==> config.mk <==
export PLATFORM = ihp-sg13g2
export DESIGN_NAME = decode_issue
export DESIGN_NICKNAME = d
export VERILOG_FILES = /design/src/rtl/decode_issue_pkg.sv /design/src/rtl/decode_issue_reg_scoreboard.sv /design/src/rtl/decode_issue.sv
export SDC_FILE = /design/constraint.sdc
export NUM_CORES = 1
export LEC_CHECK = 0
export BUFFER_PORTS_ARGS = -buffer_cell sg13g2_buf_2
export CORE_ASPECT_RATIO = 1.5
export CORE_MARGIN = 20
export CORE_UTILIZATION = 39
export DETAILED_ROUTE_END_ITERATION = 10
export GPL_TIMING_DRIVEN = 0
export PLACE_DENSITY = 0.66
export SYNTH_ARGS = -nofsm -noshare
export SYNTH_HDL_FRONTEND = slang
export SYNTH_SLANG_ARGS = --single-unit
==> constraint.sdc <==
create_clock -name clk -period 11.59 [get_ports clk]
set_input_delay 1.159 -clock clk [delete_from_list [all_inputs] [get_ports clk]]
set_output_delay 1.159 -clock clk [all_outputs]
set_load 0.01 [all_outputs]
==> src/rtl/decode_issue_pkg.sv <==
// decode_issue_pkg
//   Shared definitions for the decode/issue stage: RV32 major-opcode
//   constants, default widths, the decoded-field record and the decoder
//   helper used by the top level.
package decode_issue_pkg;

  localparam int XLEN_DEF     = 32;
  localparam int NUM_REGS_DEF = 32;
  localparam int CNT_W_DEF    = 2;

  localparam logic [6:0] OPC_LUI    = 7'b0110111;
  localparam logic [6:0] OPC_AUIPC  = 7'b0010111;
  localparam logic [6:0] OPC_JAL    = 7'b1101111;
  localparam logic [6:0] OPC_JALR   = 7'b1100111;
  localparam logic [6:0] OPC_BRANCH = 7'b1100011;
  localparam logic [6:0] OPC_LOAD   = 7'b0000011;
  localparam logic [6:0] OPC_STORE  = 7'b0100011;
  localparam logic [6:0] OPC_OP_IMM = 7'b0010011;
  localparam logic [6:0] OPC_OP     = 7'b0110011;

  typedef struct packed {
    logic [4:0] rs1;
    logic [4:0] rs2;
    logic [4:0] rd;
    logic       uses_rs1;
    logic       uses_rs2;
    logic       writes_rd;
    logic       illegal;
  } dec_t;

  // Register-usage decode of one instruction word. An unknown opcode is
  // flagged illegal and never writes; it still counts as reading rs1.
  function automatic dec_t decode_instr(input logic [31:0] instr);
    dec_t d;
    logic wr;
    d.rs1      = instr[19:15];
    d.rs2      = instr[24:20];
    d.rd       = instr[11:7];
    d.uses_rs1 = 1'b1;
    d.uses_rs2 = 1'b0;
    d.illegal  = 1'b0;
    wr         = 1'b0;
    case (instr[6:0])
      OPC_LUI, OPC_AUIPC, OPC_JAL: begin
        d.uses_rs1 = 1'b0;
        wr         = 1'b1;
      end
      OPC_JALR, OPC_LOAD, OPC_OP_IMM: begin
        wr = 1'b1;
      end
      OPC_OP: begin
        d.uses_rs2 = 1'b1;
        wr         = 1'b1;
      end
      OPC_STORE, OPC_BRANCH: begin
        d.uses_rs2 = 1'b1;
      end
      default: begin
        d.illegal = 1'b1;
      end
    endcase
    d.writes_rd = wr && (d.rd != 5'd0);
    return d;
  endfunction

endpackage

==> src/rtl/decode_issue_reg_scoreboard.sv <==
// reg_scoreboard
//   Per-register count of in-flight writes. Flags a hazard when a source
//   register still has a write outstanding (after crediting a same-cycle
//   writeback) or when the destination counter is saturated.
// Ports
//   clk, rst              clock, async active-high reset
//   rs1, rs2, rd          register fields of the instruction in decode
//   uses_rs1/uses_rs2     source registers are read
//   writes_rd             destination is written
//   inc, inc_rd           issue of a writing instruction
//   wb_we, wb_rd          writeback retiring a write
//   fdec, fdec_rd         flushed ID/EX entry that would have written
//   hazard                decode must stall
module reg_scoreboard
  import decode_issue_pkg::*;
#(
  parameter int NUM_REGS = NUM_REGS_DEF,
  parameter int CNT_W    = CNT_W_DEF
) (
  input  logic       clk,
  input  logic       rst,
  input  logic [4:0] rs1,
  input  logic [4:0] rs2,
  input  logic [4:0] rd,
  input  logic       uses_rs1,
  input  logic       uses_rs2,
  input  logic       writes_rd,
  input  logic       inc,
  input  logic [4:0] inc_rd,
  input  logic       wb_we,
  input  logic [4:0] wb_rd,
  input  logic       fdec,
  input  logic [4:0] fdec_rd,
  output logic       hazard
);

  localparam logic [CNT_W-1:0] CNT_MAX = {CNT_W{1'b1}};

  logic [CNT_W-1:0]   cnt_r     [NUM_REGS];
  logic [CNT_W-1:0]   nxt_cnt_s [NUM_REGS];
  logic [CNT_W+1:0]   sum_s     [NUM_REGS];
  logic [NUM_REGS-1:0] wb_hit_s;
  logic [NUM_REGS-1:0] inc_hit_s;
  logic [NUM_REGS-1:0] fd_hit_s;
  logic [NUM_REGS-1:0] busy_s;

  // Per-register event hits and the "still pending after this cycle's writeback" view.
  always_comb begin
    wb_hit_s  = '0;
    inc_hit_s = '0;
    fd_hit_s  = '0;
    busy_s    = '0;
    for (int r = 0; r < NUM_REGS; r++) begin
      wb_hit_s[r]  = wb_we && (wb_rd == 5'(r)) && (cnt_r[r] != '0);
      inc_hit_s[r] = inc && (inc_rd == 5'(r));
      fd_hit_s[r]  = fdec && (fdec_rd == 5'(r));
      // The register file writes on the falling edge, so a retiring value is
      // already on the read port and only the remaining writes matter.
      if (wb_hit_s[r]) begin
        busy_s[r] = (cnt_r[r] > CNT_W'(1));
      end else begin
        busy_s[r] = (cnt_r[r] != '0);
      end
    end
  end

  // Stall decision for the instruction currently in decode.
  always_comb begin
    hazard = (uses_rs1 && busy_s[rs1]) ||
             (uses_rs2 && busy_s[rs2]) ||
             (writes_rd && (cnt_r[rd] == CNT_MAX));
  end

  // Net counter change per register, computed in two extra bits so that
  // underflow shows as the sign bit and overflow as bit CNT_W.
  always_comb begin
    for (int r = 0; r < NUM_REGS; r++) begin
      sum_s[r] = {2'b00, cnt_r[r]}
               + {{(CNT_W+1){1'b0}}, inc_hit_s[r]}
               - {{(CNT_W+1){1'b0}}, wb_hit_s[r]}
               - {{(CNT_W+1){1'b0}}, fd_hit_s[r]};
      if (sum_s[r][CNT_W+1]) begin
        nxt_cnt_s[r] = '0;
      end else if (sum_s[r][CNT_W]) begin
        nxt_cnt_s[r] = CNT_MAX;
      end else begin
        nxt_cnt_s[r] = sum_s[r][CNT_W-1:0];
      end
    end
  end

  // Counter registers; x0 never has anything in flight.
  always_ff @(posedge clk or posedge rst) begin
    if (rst) begin
      for (int r = 0; r < NUM_REGS; r++) begin
        cnt_r[r] <= '0;
      end
    end else begin
      cnt_r[0] <= '0;
      for (int r = 1; r < NUM_REGS; r++) begin
        cnt_r[r] <= nxt_cnt_s[r];
      end
    end
  end

endmodule

==> src/rtl/decode_issue.sv <==
// decode_issue
//   Decode/issue stage between fetch and execute. Presents the source
//   register numbers to the register file, stalls read-after-write hazards
//   through a pending-write scoreboard and issues into a one-entry ID/EX
//   register with a valid/ready handshake. A flush drops that entry.
// Ports
//   clk, rst                 clock, async active-high reset
//   if_valid/if_instr/if_pc  fetch offer;  if_ready: accepted this cycle
//   rn1, rn2 / val1, val2    register-file read addresses / data
//   wb_we, wb_rd             writeback retiring a register write
//   flush                    execute redirect, drops the ID/EX entry
//   ex_valid/ex_ready        ID/EX handshake
//   ex_pc, ex_instr, ex_rs1_val, ex_rs2_val, ex_rd, ex_we, ex_illegal
//                            registered ID/EX entry
module decode_issue
  import decode_issue_pkg::*;
#(
  parameter int XLEN     = XLEN_DEF,
  parameter int NUM_REGS = NUM_REGS_DEF,
  parameter int CNT_W    = CNT_W_DEF
) (
  input  logic            clk,
  input  logic            rst,
  input  logic            if_valid,
  input  logic [31:0]     if_instr,
  input  logic [XLEN-1:0] if_pc,
  output logic            if_ready,
  output logic [4:0]      rn1,
  output logic [4:0]      rn2,
  input  logic [XLEN-1:0] val1,
  input  logic [XLEN-1:0] val2,
  input  logic            wb_we,
  input  logic [4:0]      wb_rd,
  input  logic            flush,
  output logic            ex_valid,
  input  logic            ex_ready,
  output logic [XLEN-1:0] ex_pc,
  output logic [31:0]     ex_instr,
  output logic [XLEN-1:0] ex_rs1_val,
  output logic [XLEN-1:0] ex_rs2_val,
  output logic [4:0]      ex_rd,
  output logic            ex_we,
  output logic            ex_illegal
);

  dec_t            dec_s;
  logic            hazard_s;
  logic            if_ready_s;
  logic            accept_s;
  logic            inc_s;
  logic            fdec_s;

  logic            ex_valid_r;
  logic [XLEN-1:0] ex_pc_r;
  logic [31:0]     ex_instr_r;
  logic [XLEN-1:0] ex_rs1_val_r;
  logic [XLEN-1:0] ex_rs2_val_r;
  logic [4:0]      ex_rd_r;
  logic            ex_we_r;
  logic            ex_illegal_r;

  assign rn1 = if_instr[19:15];
  assign rn2 = if_instr[24:20];

  // Decode and handshake; the ID/EX slot frees up in the same cycle it is consumed.
  always_comb begin
    dec_s      = decode_instr(if_instr);
    if_ready_s = !flush && !hazard_s && (!ex_valid_r || ex_ready);
    accept_s   = if_valid && if_ready_s;
    inc_s      = accept_s && dec_s.writes_rd;
    // A dropped entry will never write back, so its count is returned here.
    fdec_s     = flush && ex_valid_r && ex_we_r;
  end

  reg_scoreboard #(
    .NUM_REGS (NUM_REGS),
    .CNT_W    (CNT_W)
  ) u_sb (
    .clk       (clk),
    .rst       (rst),
    .rs1       (dec_s.rs1),
    .rs2       (dec_s.rs2),
    .rd        (dec_s.rd),
    .uses_rs1  (dec_s.uses_rs1),
    .uses_rs2  (dec_s.uses_rs2),
    .writes_rd (dec_s.writes_rd),
    .inc       (inc_s),
    .inc_rd    (dec_s.rd),
    .wb_we     (wb_we),
    .wb_rd     (wb_rd),
    .fdec      (fdec_s),
    .fdec_rd   (ex_rd_r),
    .hazard    (hazard_s)
  );

  // ID/EX entry: flush drops, accept loads, hand-off empties, otherwise hold.
  always_ff @(posedge clk or posedge rst) begin
    if (rst) begin
      ex_valid_r   <= 1'b0;
      ex_pc_r      <= '0;
      ex_instr_r   <= 32'd0;
      ex_rs1_val_r <= '0;
      ex_rs2_val_r <= '0;
      ex_rd_r      <= 5'd0;
      ex_we_r      <= 1'b0;
      ex_illegal_r <= 1'b0;
    end else if (flush) begin
      ex_valid_r <= 1'b0;
    end else if (accept_s) begin
      ex_valid_r   <= 1'b1;
      ex_pc_r      <= if_pc;
      ex_instr_r   <= if_instr;
      ex_rs1_val_r <= val1;
      ex_rs2_val_r <= val2;
      ex_rd_r      <= dec_s.writes_rd ? dec_s.rd : 5'd0;
      ex_we_r      <= dec_s.writes_rd;
      ex_illegal_r <= dec_s.illegal;
    end else if (ex_valid_r && ex_ready) begin
      ex_valid_r <= 1'b0;
    end else begin
      ex_valid_r <= ex_valid_r;
    end
  end

  assign if_ready   = if_ready_s;
  assign ex_valid   = ex_valid_r;
  assign ex_pc      = ex_pc_r;
  assign ex_instr   = ex_instr_r;
  assign ex_rs1_val = ex_rs1_val_r;
  assign ex_rs2_val = ex_rs2_val_r;
  assign ex_rd      = ex_rd_r;
  assign ex_we      = ex_we_r;
  assign ex_illegal = ex_illegal_r;

endmodule

==> results of run 1 <==
-- layer usage --
metal,up-vias,global-route usage (%),routed length (µm)
Metal5,-,0,23
Metal4,15,2.75,8640
Metal3,807,16.5,29500
Metal2,6165,28.2,32700
Metal1,5958,-,-
-- report_power, final --
group | internal (mW) | total (mW) | switching [mW]
Combinational | 0.258 | 0.544 | 0.285
Clock | 0.614 | 0.869 | 0.253
Sequential | 1.17 | 1.24 | 0.0671
-- area by class of cell --
cell class / count / area, µm²
sequential: 198 / 9700
inverter: 64 / 348
buffer: 157 / 1460
fill: 3266 / 29100
clock buffer: 49 / 2220
clock inverter: 6 / 32.7
multi-input combinational: 979 / 11400
timing repair buffer: 370 / 3180
-- synth_stat cells (all sizes together) --
| cell | number |
|---|---|
| and4 | 6 |
| a21o | 33 |
| nor2b | 21 |
| or4 | 9 |
| o21ai | 80 |
| dfrbpq | 198 |
| inv | 64 |
| xnor2 | 26 |
| and2 | 47 |
| nand3 | 81 |
| buf | 157 |
| nor3 | 56 |
| a21oi | 75 |
| nand4 | 34 |
| nand2b | 24 |
| nand3b | 6 |
| nor2 | 68 |
| a22oi | 25 |
| or2 | 22 |
| xor2 | 3 |
| and3 | 6 |
| a221oi | 42 |
| or3 | 10 |
| mux4 | 14 |
| mux2 | 159 |
| nor4 | 27 |
| nand2 | 105 |
-- sequential cells by signal, summed over array words and instances, names as in the netlist --
name and flops:
u_sb.cnt_r 62, ex_instr 32, ex_valid 1, ex_pc 32, ex_rs2_val 32, ex_illegal 1, ex_rs1_val 32, ex_rd 5
ex_we 1
-- kinds of logic after synthesis --
family                    count (synthesis)
and+or+nand+nor                         522
xor gates and xnor gates                 29
muxes                                   173
DFF                                     198
AOI/OAI and AO/OA                       255
buffers and inverters                   221
-- placed cells by master (no fill, tap or decap), types with 6 or more instances in the layout --
master and n:
inv_1 70, nand3_1 81, nor3_1 53, or3_1 10, nor4_1 20, mux4_1 14
buf_16 49, buf_2 316, nand2_1 104, or4_1 9, a21o_1 33, nand2b_1 24
nor2_1 65, mux2_1 159, or2_1 22, buf_8 10, o21ai_1 80, a21oi_1 75
nor4_2 7, dfrbpq_1 198, a22oi_1 25, and4_1 6, and2_1 47, nand3b_1 6
buf_4 11, nand4_1 34, xnor2_1 26, buf_1 190, and3_1 6, nor2b_1 19
a221oi_1 42
-- through the flow --
stage	setup slack, ps	total power, mW	area [µm²]	hold slack, ps
finish	6620	2.65	28300	309
global route	6510	2.74	28300	325
CTS	6680	2.65	28300	310
detailed placement	6700	1.77	26000	303
global placement	5380	1.77	25300	296
floorplan	6870	1.54	22900	302
-- worst paths after layout --
kind | startpoint | to | slack [ps]
max | wb_rd[4] | if_ready | 6620
min | ex_illegal | ex_illegal | 310
max reg2reg | u_sb.cnt_r[59] | u_sb.cnt_r[13] | 8790
min reg2reg | ex_illegal | ex_illegal | 310
max in group asynchronous | rst | ex_pc[10] | 9230
min in group asynchronous | rst | ex_rs2_val[9] | 1500
==> impl_metrics.toml, run 1 <==
[run_status]
status = "finished, violations left"
failed_checks = "max-fanout violations"

[clocking]
tritoncts = "done"
clock_latency_ps = 320
path_clk_slew_ps = 20
numCtsBuffers = 49
cts_post_setup_buffers_inserted = 0
ctsResizeCount = 0
ctsLongestPathBuffers = 3
root_buffer = "buf_16"
postCtsHoldBufs = 0
clock_sinks = 198
htreeDepth = 5

[logic_synthesis]
synth_comb_area_leader = "simple AND/OR/NAND/NOR gates"
synth_compound_area_share_pct = 11.8
synth-seq-cells = 198
synth_area_per_cell_um2 = 16.4
synth_xor_area_share_pct = 1.84
synthMuxAreaShare_pct = 14.9
synth_cell_types = 35
yosys.area_share.simple_pct = 21.0
yosysSeqAreaShare_pct = 42.4
synthCells = 1398
yosys_warnings = 1
synth_top_area_cell = "dfrbpq_1"
syn_nets = 1537
yosys-top-cells-area = "dfrbpq_1, mux2_1, nand2_1, nand3_1, o21ai_1"
netlist.area_leader.share_pct = 42.4
syn_area_um2 = 22900

[critical_path]
crit_fanout = 8
arrival_ps = 3820
timing.critical_path.mode_cell = "buf_1"
cp.required_ps = 10430
cp_num_cells = 17
critPathLaunchType = "input port"
cp_cell_sequence = "buf_2, and2_1, buf_2, buf_8, buf_1, nand3_1, buf_1, a21oi_1, a221oi_1, a221oi_1, a21o_1, a21o_1, buf_1, buf_1, buf_1, and3_1, buf_2"
crit_path_end_kind = "output pin"
slowest_stage = "buf_1"
crit_family = "buffers and inverters"
r2r_cells = 16
max_stage_delay_ps = 300
path_buf_inv = 9
critical_path_class = "in2out"

[power_and_ir_drop]
power_density_nw_per_um2 = 93.6
p_leak_nw = 2020
ir_worst_vdd_mv = 1.93

[min_path]
hold_path_depth = 1
holdCritPathClass = "reg2reg"

[grt]
antenna_found_initial = 0
overflow = 0
grt_pass1_vias = 12300
grt_max_degree = 17
grt_pass1_wl_mm = 101
grt_usage_pct = 11.4

[sta]
report.final.hold_viol_count = 0
drv_fanout = 1
final.setup_skew_ps = 34.5
slew_viol_final = 0
rsz0062_at_grt = "false"
max_slew_margin_pct = 69.9
setup_tns_ps = 0
worstMarginPinSlew_ps = 756
period_needed_ps = 4970
period_share_pct = 42.9
fmax_mhz = 201
setup_viol = 0

[detailed_routing]
vias = 12900
ant_nets = 0
firstDrtPassIters = 5
avgViaCountPerCell = 7.10
drt_iter0_drc = 1232
drt_wl_total_mm = 70.8
route.detailed.drc = 0
wl_per_cell_um = 38.8

[cells_and_area]
fin_cells = 1823
syn_to_final_growth_pct = 23.8
fin_nets = 1958
drive_above_1_share_pct = 22.1
final_util_pct = 49.3
antenna_cells = 0

[die]
die_w_um = 238
die_y_um = 337
num_io_pins = 286
tap_cells = 0
start_util_pct = 39.8
core-area_um2 = 57400
dieArea_um2 = 80000
num_rows = 77

[place]
place.gp.congestion = 0.661
dp_hpwl_mm = 57.4
portBuffers = 273
placedCellCount = 1768

[flow_run]
maxCapViolCount = 0
Power figures use the tool's default switching activity.
==> run 2, diff against run 1 <==
--- a/config.mk
+++ b/config.mk
@@ -11,7 +11,7 @@
 export CORE_UTILIZATION = 39
 export DETAILED_ROUTE_END_ITERATION = 10
 export GPL_TIMING_DRIVEN = 0
-export PLACE_DENSITY = 0.66
+export PLACE_DENSITY = 0.68
 export SYNTH_ARGS = -nofsm -noshare
 export SYNTH_HDL_FRONTEND = slang
 export SYNTH_SLANG_ARGS = --single-unit
==> constraint.sdc (replaced) <==
create_clock -name clk -period 4.3 [get_ports clk]
set_input_delay 0.43 -clock clk [delete_from_list [all_inputs] [get_ports clk]]
set_output_delay 0.43 -clock clk [all_outputs]
set_load 0.01 [all_outputs]
==> run 2 against run 1 <==
The flow still finishes with violations (max-fanout violations). Final area about the same. Cell count about the same. First-iteration DRC count up 12%. Critical path depth up 3. Register-to-register slack worse by 7400 ps. Clock-buffer cell count unchanged. Total power rose to 2.7 times the previous value. Global-route usage down 0.21 points. Worst setup slack worse by 6100 ps. Die area unchanged. Clock skew down 12 ps.
==> impl_metrics.toml, run 2 (synthesized netlist as in run 1, its figures left out) <==
[grt]
grt_pass1_wl_mm = 99.9
grt_usage_pct = 11.2
overflow = 0
antenna_found_initial = 0
grt_use_metal2_pct = 27.0
grtUsagemetal3_pct = 16.6
grt_max_degree = 17
grt-busiest-layer = "Metal2"
grt_pass1_vias = 12200
grt_use_metal4_pct = 2.91

[die]
die_w_um = 238
tap_cells = 0
die_y_um = 337
core-area_um2 = 57400
num_io_pins = 286
start_util_pct = 39.8
dieArea_um2 = 80000
num_rows = 77

[clocking]
clock_latency_ps = 310
tritoncts = "done"
root_buffer = "buf_16"
numCtsBuffers = 49
ctsLongestPathBuffers = 3
postCtsHoldBufs = 0
htreeDepth = 5
cts_post_setup_buffers_inserted = 0
ctsResizeCount = 0
clock_sinks = 198
path_clk_slew_ps = 20

[flow_run]
maxCapViolCount = 0

[detailed_routing]
drt_wl_total_mm = 69.7
ant_nets = 0
drt_iter0_drc = 1375
vias = 12900
avgViaCountPerCell = 7.08
firstDrtPassIters = 5
wl_per_cell_um = 38.2
route.detailed.drc = 0

[sta]
setup_tns_ps = 0
max_slew_margin_pct = 70.0
report.final.hold_viol_count = 0
rsz0062_at_grt = "false"
period_share_pct = 88.3
final.setup_skew_ps = 23.0
slew_viol_final = 0
period_needed_ps = 3800
setup_viol = 0
fin_ws_ps = 501
drv_fanout = 1
fmax_mhz = 263
worstMarginPinSlew_ps = 752

[critical_path]
crit_fanout = 8
cp.required_ps = 4460
critPathLaunchType = "input port"
crit_path_end_kind = "flop"
critical_path_class = "in2reg"
rrSetupSlack_ps = 1350
r2r_cells = 15
arrival_ps = 3950

[power_and_ir_drop]
power_density_nw_per_um2 = 252
p_leak_nw = 2020
ir_worst_vdd_mv = 4.50

[cells_and_area]
layout_common_cells = "buf_2, dfrbpq_1, buf_1"
drive_above_1_share_pct = 22.1
largest_register_ffs = 62
syn_to_final_growth_pct = 23.7
fin_nets = 1957
fin_area_um2 = 28300
regMostFlops = "u_sb.cnt_r"
fill_cells = 3246
final_common_cell = "buf_2"
antenna_cells = 0

[run_status]
failed_checks = "max-fanout violations"
status = "finished, violations left"

[place]
portBuffers = 273
dp_hpwl_mm = 56.2
placed_area_um2 = 26000
place.gp.congestion = 0.646
place_ws_ps = 298

[min_path]
holdCritPathClass = "reg2reg"
hold_path_depth = 2
==> run 2: changes by cell type in the layout (fill, tap and decap cells not counted), sizes merged <==
cell  previous run  this run
buf            576       575
==> run 2: layout make-up <==
type,instances,area [µm²],share of cell area (%)
Timing Repair Buffer,369,3170,11.2
Inverter,64,348,1.23
Clock buffer,49,2220,7.85
Multi-Input combinational cell,979,11400,40.1
Sequential cell,198,9700,34.3
Clock inverter,6,32.7,0.115
Buffer,157,1460,5.16
==> run 2: per-layer routing <==
metal / vias to the layer above / wire [µm]
Metal1: 5963 / -
Metal3: 819 / 29600
Metal5: - / 69
Metal4: 17 / 8480
Metal2: 6094 / 31500
==> run 2: final timing paths <==
kind | from | endpoint
hold reg to reg | ex_we | ex_we
setup / recovery | if_instr[7] | u_sb.cnt_r[35]
hold / removal | ex_we | ex_we
min in group asynchronous | rst | u_sb.cnt_r[9]
max in group asynchronous | rst | ex_pc[20]
setup reg to reg | u_sb.cnt_r[5] | u_sb.cnt_r[35]
==> run 2: power breakdown <==
group / total, mW / switching (mW) / internal, mW
sequential: 3.33 / 0.179 / 3.16
combinational: 1.45 / 0.757 / 0.695
clock: 2.33 / 0.677 / 1.65
total: 7.12 / 1.61 / 5.51
==> run 2: through the flow <==
step                      util (%)  instances  hold slack [ps]  power, mW
after global placement        44.1       1671              300       4.76
after global routing          49.3       1822              232       7.35
after detailed placement      45.4       1767              301       4.77
after floorplan                  -       1398              302       4.14
after CTS                     49.3       1822              277       7.12
final                         49.3       1822              310       7.12
==> run 2: critical path: stages <==
cell and delay (ps):
buf_2 90, buf_2 120, buf_1 210, buf_2 190, buf_1 250, nor2_1 360, a221oi_1 260, a22oi_1 130
nor2_1 50, a221oi_1 140, buf_1 160, nand3_1 100, buf_4 120, nor2_2 70, buf_2 130, buf_1 280
buf_8 160, buf_1 260, nand4_1 260, o21ai_1 180
==> run 3, diff against run 2 <==
--- a/config.mk
+++ b/config.mk
@@ -7,11 +7,11 @@
 export LEC_CHECK = 0
 export BUFFER_PORTS_ARGS = -buffer_cell sg13g2_buf_2
 export CORE_ASPECT_RATIO = 1.5
-export CORE_MARGIN = 20
+export CORE_MARGIN = 24
 export CORE_UTILIZATION = 39
 export DETAILED_ROUTE_END_ITERATION = 10
 export GPL_TIMING_DRIVEN = 0
-export PLACE_DENSITY = 0.68
+export PLACE_DENSITY = 0.66
 export SYNTH_ARGS = -nofsm -noshare
 export SYNTH_HDL_FRONTEND = slang
 export SYNTH_SLANG_ARGS = --single-unit
==> constraint.sdc (replaced) <==
create_clock -name clk -period 4.4 [get_ports clk]
set_input_delay 0.44 -clock clk [delete_from_list [all_inputs] [get_ports clk]]
set_output_delay 0.44 -clock clk [all_outputs]
set_load 0.01 [all_outputs]
==> run 3 against run 2 <==
The run still ends with max-fanout violations unresolved. Flip-flop and latch count did not move. Non-clock buffer count did not move. Sequential power fell by 2%. Die area rose by 5.8%. Critical path type unchanged.
==> impl_metrics.toml, run 3 (synthesized netlist as in run 1, its figures left out) <==
[run_status]
status = "finished, violations left"
failed_checks = "max-fanout violations"

[cells_and_area]
drive_above_1_share_pct = 22.1
fin_area_um2 = 28300
regMostFlops = "u_sb.cnt_r"
antenna_cells = 0
syn_to_final_growth_pct = 23.7
layout_common_cells = "buf_2, dfrbpq_1, buf_1"
fill_cells = 3219
final_util_pct = 49.3
largest_register_ffs = 62
final_common_cell = "buf_2"
fin_nets = 1957

[min_path]
hold_path_depth = 1
holdCritPathClass = "reg2reg"

[power_and_ir_drop]
total_power_mw = 6.96
power_density_nw_per_um2 = 246
p_leak_nw = 2030
ir_worst_vdd_mv = 3.63

[sta]
max_slew_margin_pct = 71.3
final.setup_skew_ps = 14.2
drv_fanout = 1
period_share_pct = 84.9
slew_viol_final = 0
fmax_mhz = 268
period_needed_ps = 3730
setup_viol = 0
report.final.hold_viol_count = 0
rsz0062_at_grt = "false"
worstMarginPinSlew_ps = 720

[die]
num_io_pins = 286
tap_cells = 0
dieArea_um2 = 84700
die_w_um = 246
num_rows = 77
core-area_um2 = 57400
start_util_pct = 39.8
die_y_um = 345

[critical_path]
cp.required_ps = 4560
critPathLaunchType = "input port"
crit_path_end_kind = "flop"
crit_fanout = 8
arrival_ps = 3900
critical_path_class = "in2reg"
r2r_cells = 15

[grt]
antenna_found_initial = 0
grt-busiest-layer = "Metal2"
grt_use_metal2_pct = 25.6
grt_pass1_wl_mm = 100
grt_usage_pct = 10.7
grt_max_degree = 17
grt_pass1_vias = 12400
overflow = 0
grt_use_metal4_pct = 2.78
grtUsagemetal3_pct = 15.9

[flow_run]
maxCapViolCount = 0

[place]
placed_area_um2 = 26000
portBuffers = 273
place.gp.congestion = 0.623
dp_hpwl_mm = 56.8

[detailed_routing]
drt_wl_total_mm = 70.0
vias = 12900
drt_iter0_drc = 1055
metal4WireLength_mm = 8.90
route.detailed.drc = 0
avgViaCountPerCell = 7.05
wl_per_cell_um = 38.4
ant_nets = 0
firstDrtPassIters = 5
wl_metal2_mm = 31.1
wl_metal3_mm = 29.8

[clocking]
numCtsBuffers = 49
tritoncts = "done"
cts_post_setup_buffers_inserted = 0
root_buffer = "buf_16"
path_clk_slew_ps = 20
postCtsHoldBufs = 0
clock_latency_ps = 300
ctsResizeCount = 0
htreeDepth = 5
ctsLongestPathBuffers = 3
clock_sinks = 198
run 3: worst paths after layout:
path / from / end / slack [ps]
max: if_instr[7] / u_sb.cnt_r[35] / 670
min: ex_illegal / ex_illegal / 310
max reg2reg: u_sb.cnt_r[24] / u_sb.cnt_r[19] / 1480
min reg2reg: ex_illegal / ex_illegal / 310
max in group asynchronous: rst / ex_pc[10] / 2910
min in group asynchronous: rst / u_sb.cnt_r[9] / 700
run 3: layout make-up:
class | instances | area [µm²] | area share [%]
inverter | 64 | 348 | 1.23
multi-input combinational | 979 | 11400 | 40.1
clock buffer | 49 | 2220 | 7.85
sequential | 198 | 9700 | 34.3
clock inverter | 6 | 32.7 | 0.115
buffer | 157 | 1460 | 5.16
timing repair buffer | 369 | 3170 | 11.2
run 3: report_power, final:
part | switching (mW) | total, mW | internal, mW
registers | 0.171 | 3.25 | 3.08
clock network | 0.668 | 2.29 | 1.62
logic | 0.741 | 1.42 | 0.679
run 3: stage by stage:
stage / TNS (ps) / instances / worst slack [ps] / hold WS [ps]
detailed placement: 0 / 1767 / 429 / 305
global placement: -210870 / 1671 / -1140 / 301
CTS: 0 / 1822 / 761 / 268
global route: 0 / 1822 / 549 / 248
finish: 0 / 1822 / 665 / 310
floorplan: 0 / 1398 / 395 / 302
run 3: critical path: stages:
cell and delay [ps]:
buf_2 100, buf_2 130, buf_1 180, buf_2 150, buf_1 270, nor2_1 390, a221oi_1 250, a22oi_1 120
nor2_1 60, a221oi_1 150, buf_1 140, nand3_1 100, buf_4 120, nor2_2 60, buf_2 120, buf_1 290
buf_8 160, buf_1 240, nand4_1 270, o21ai_1 130
run 3: routing by layer:
| layer | vias up | part of all wire, % |
|---|---|---|
| Metal5 | - | 0.15 |
| Metal1 | 5964 | - |
| Metal4 | 21 | 13 |
| Metal3 | 802 | 43 |
| Metal2 | 6067 | 45 |
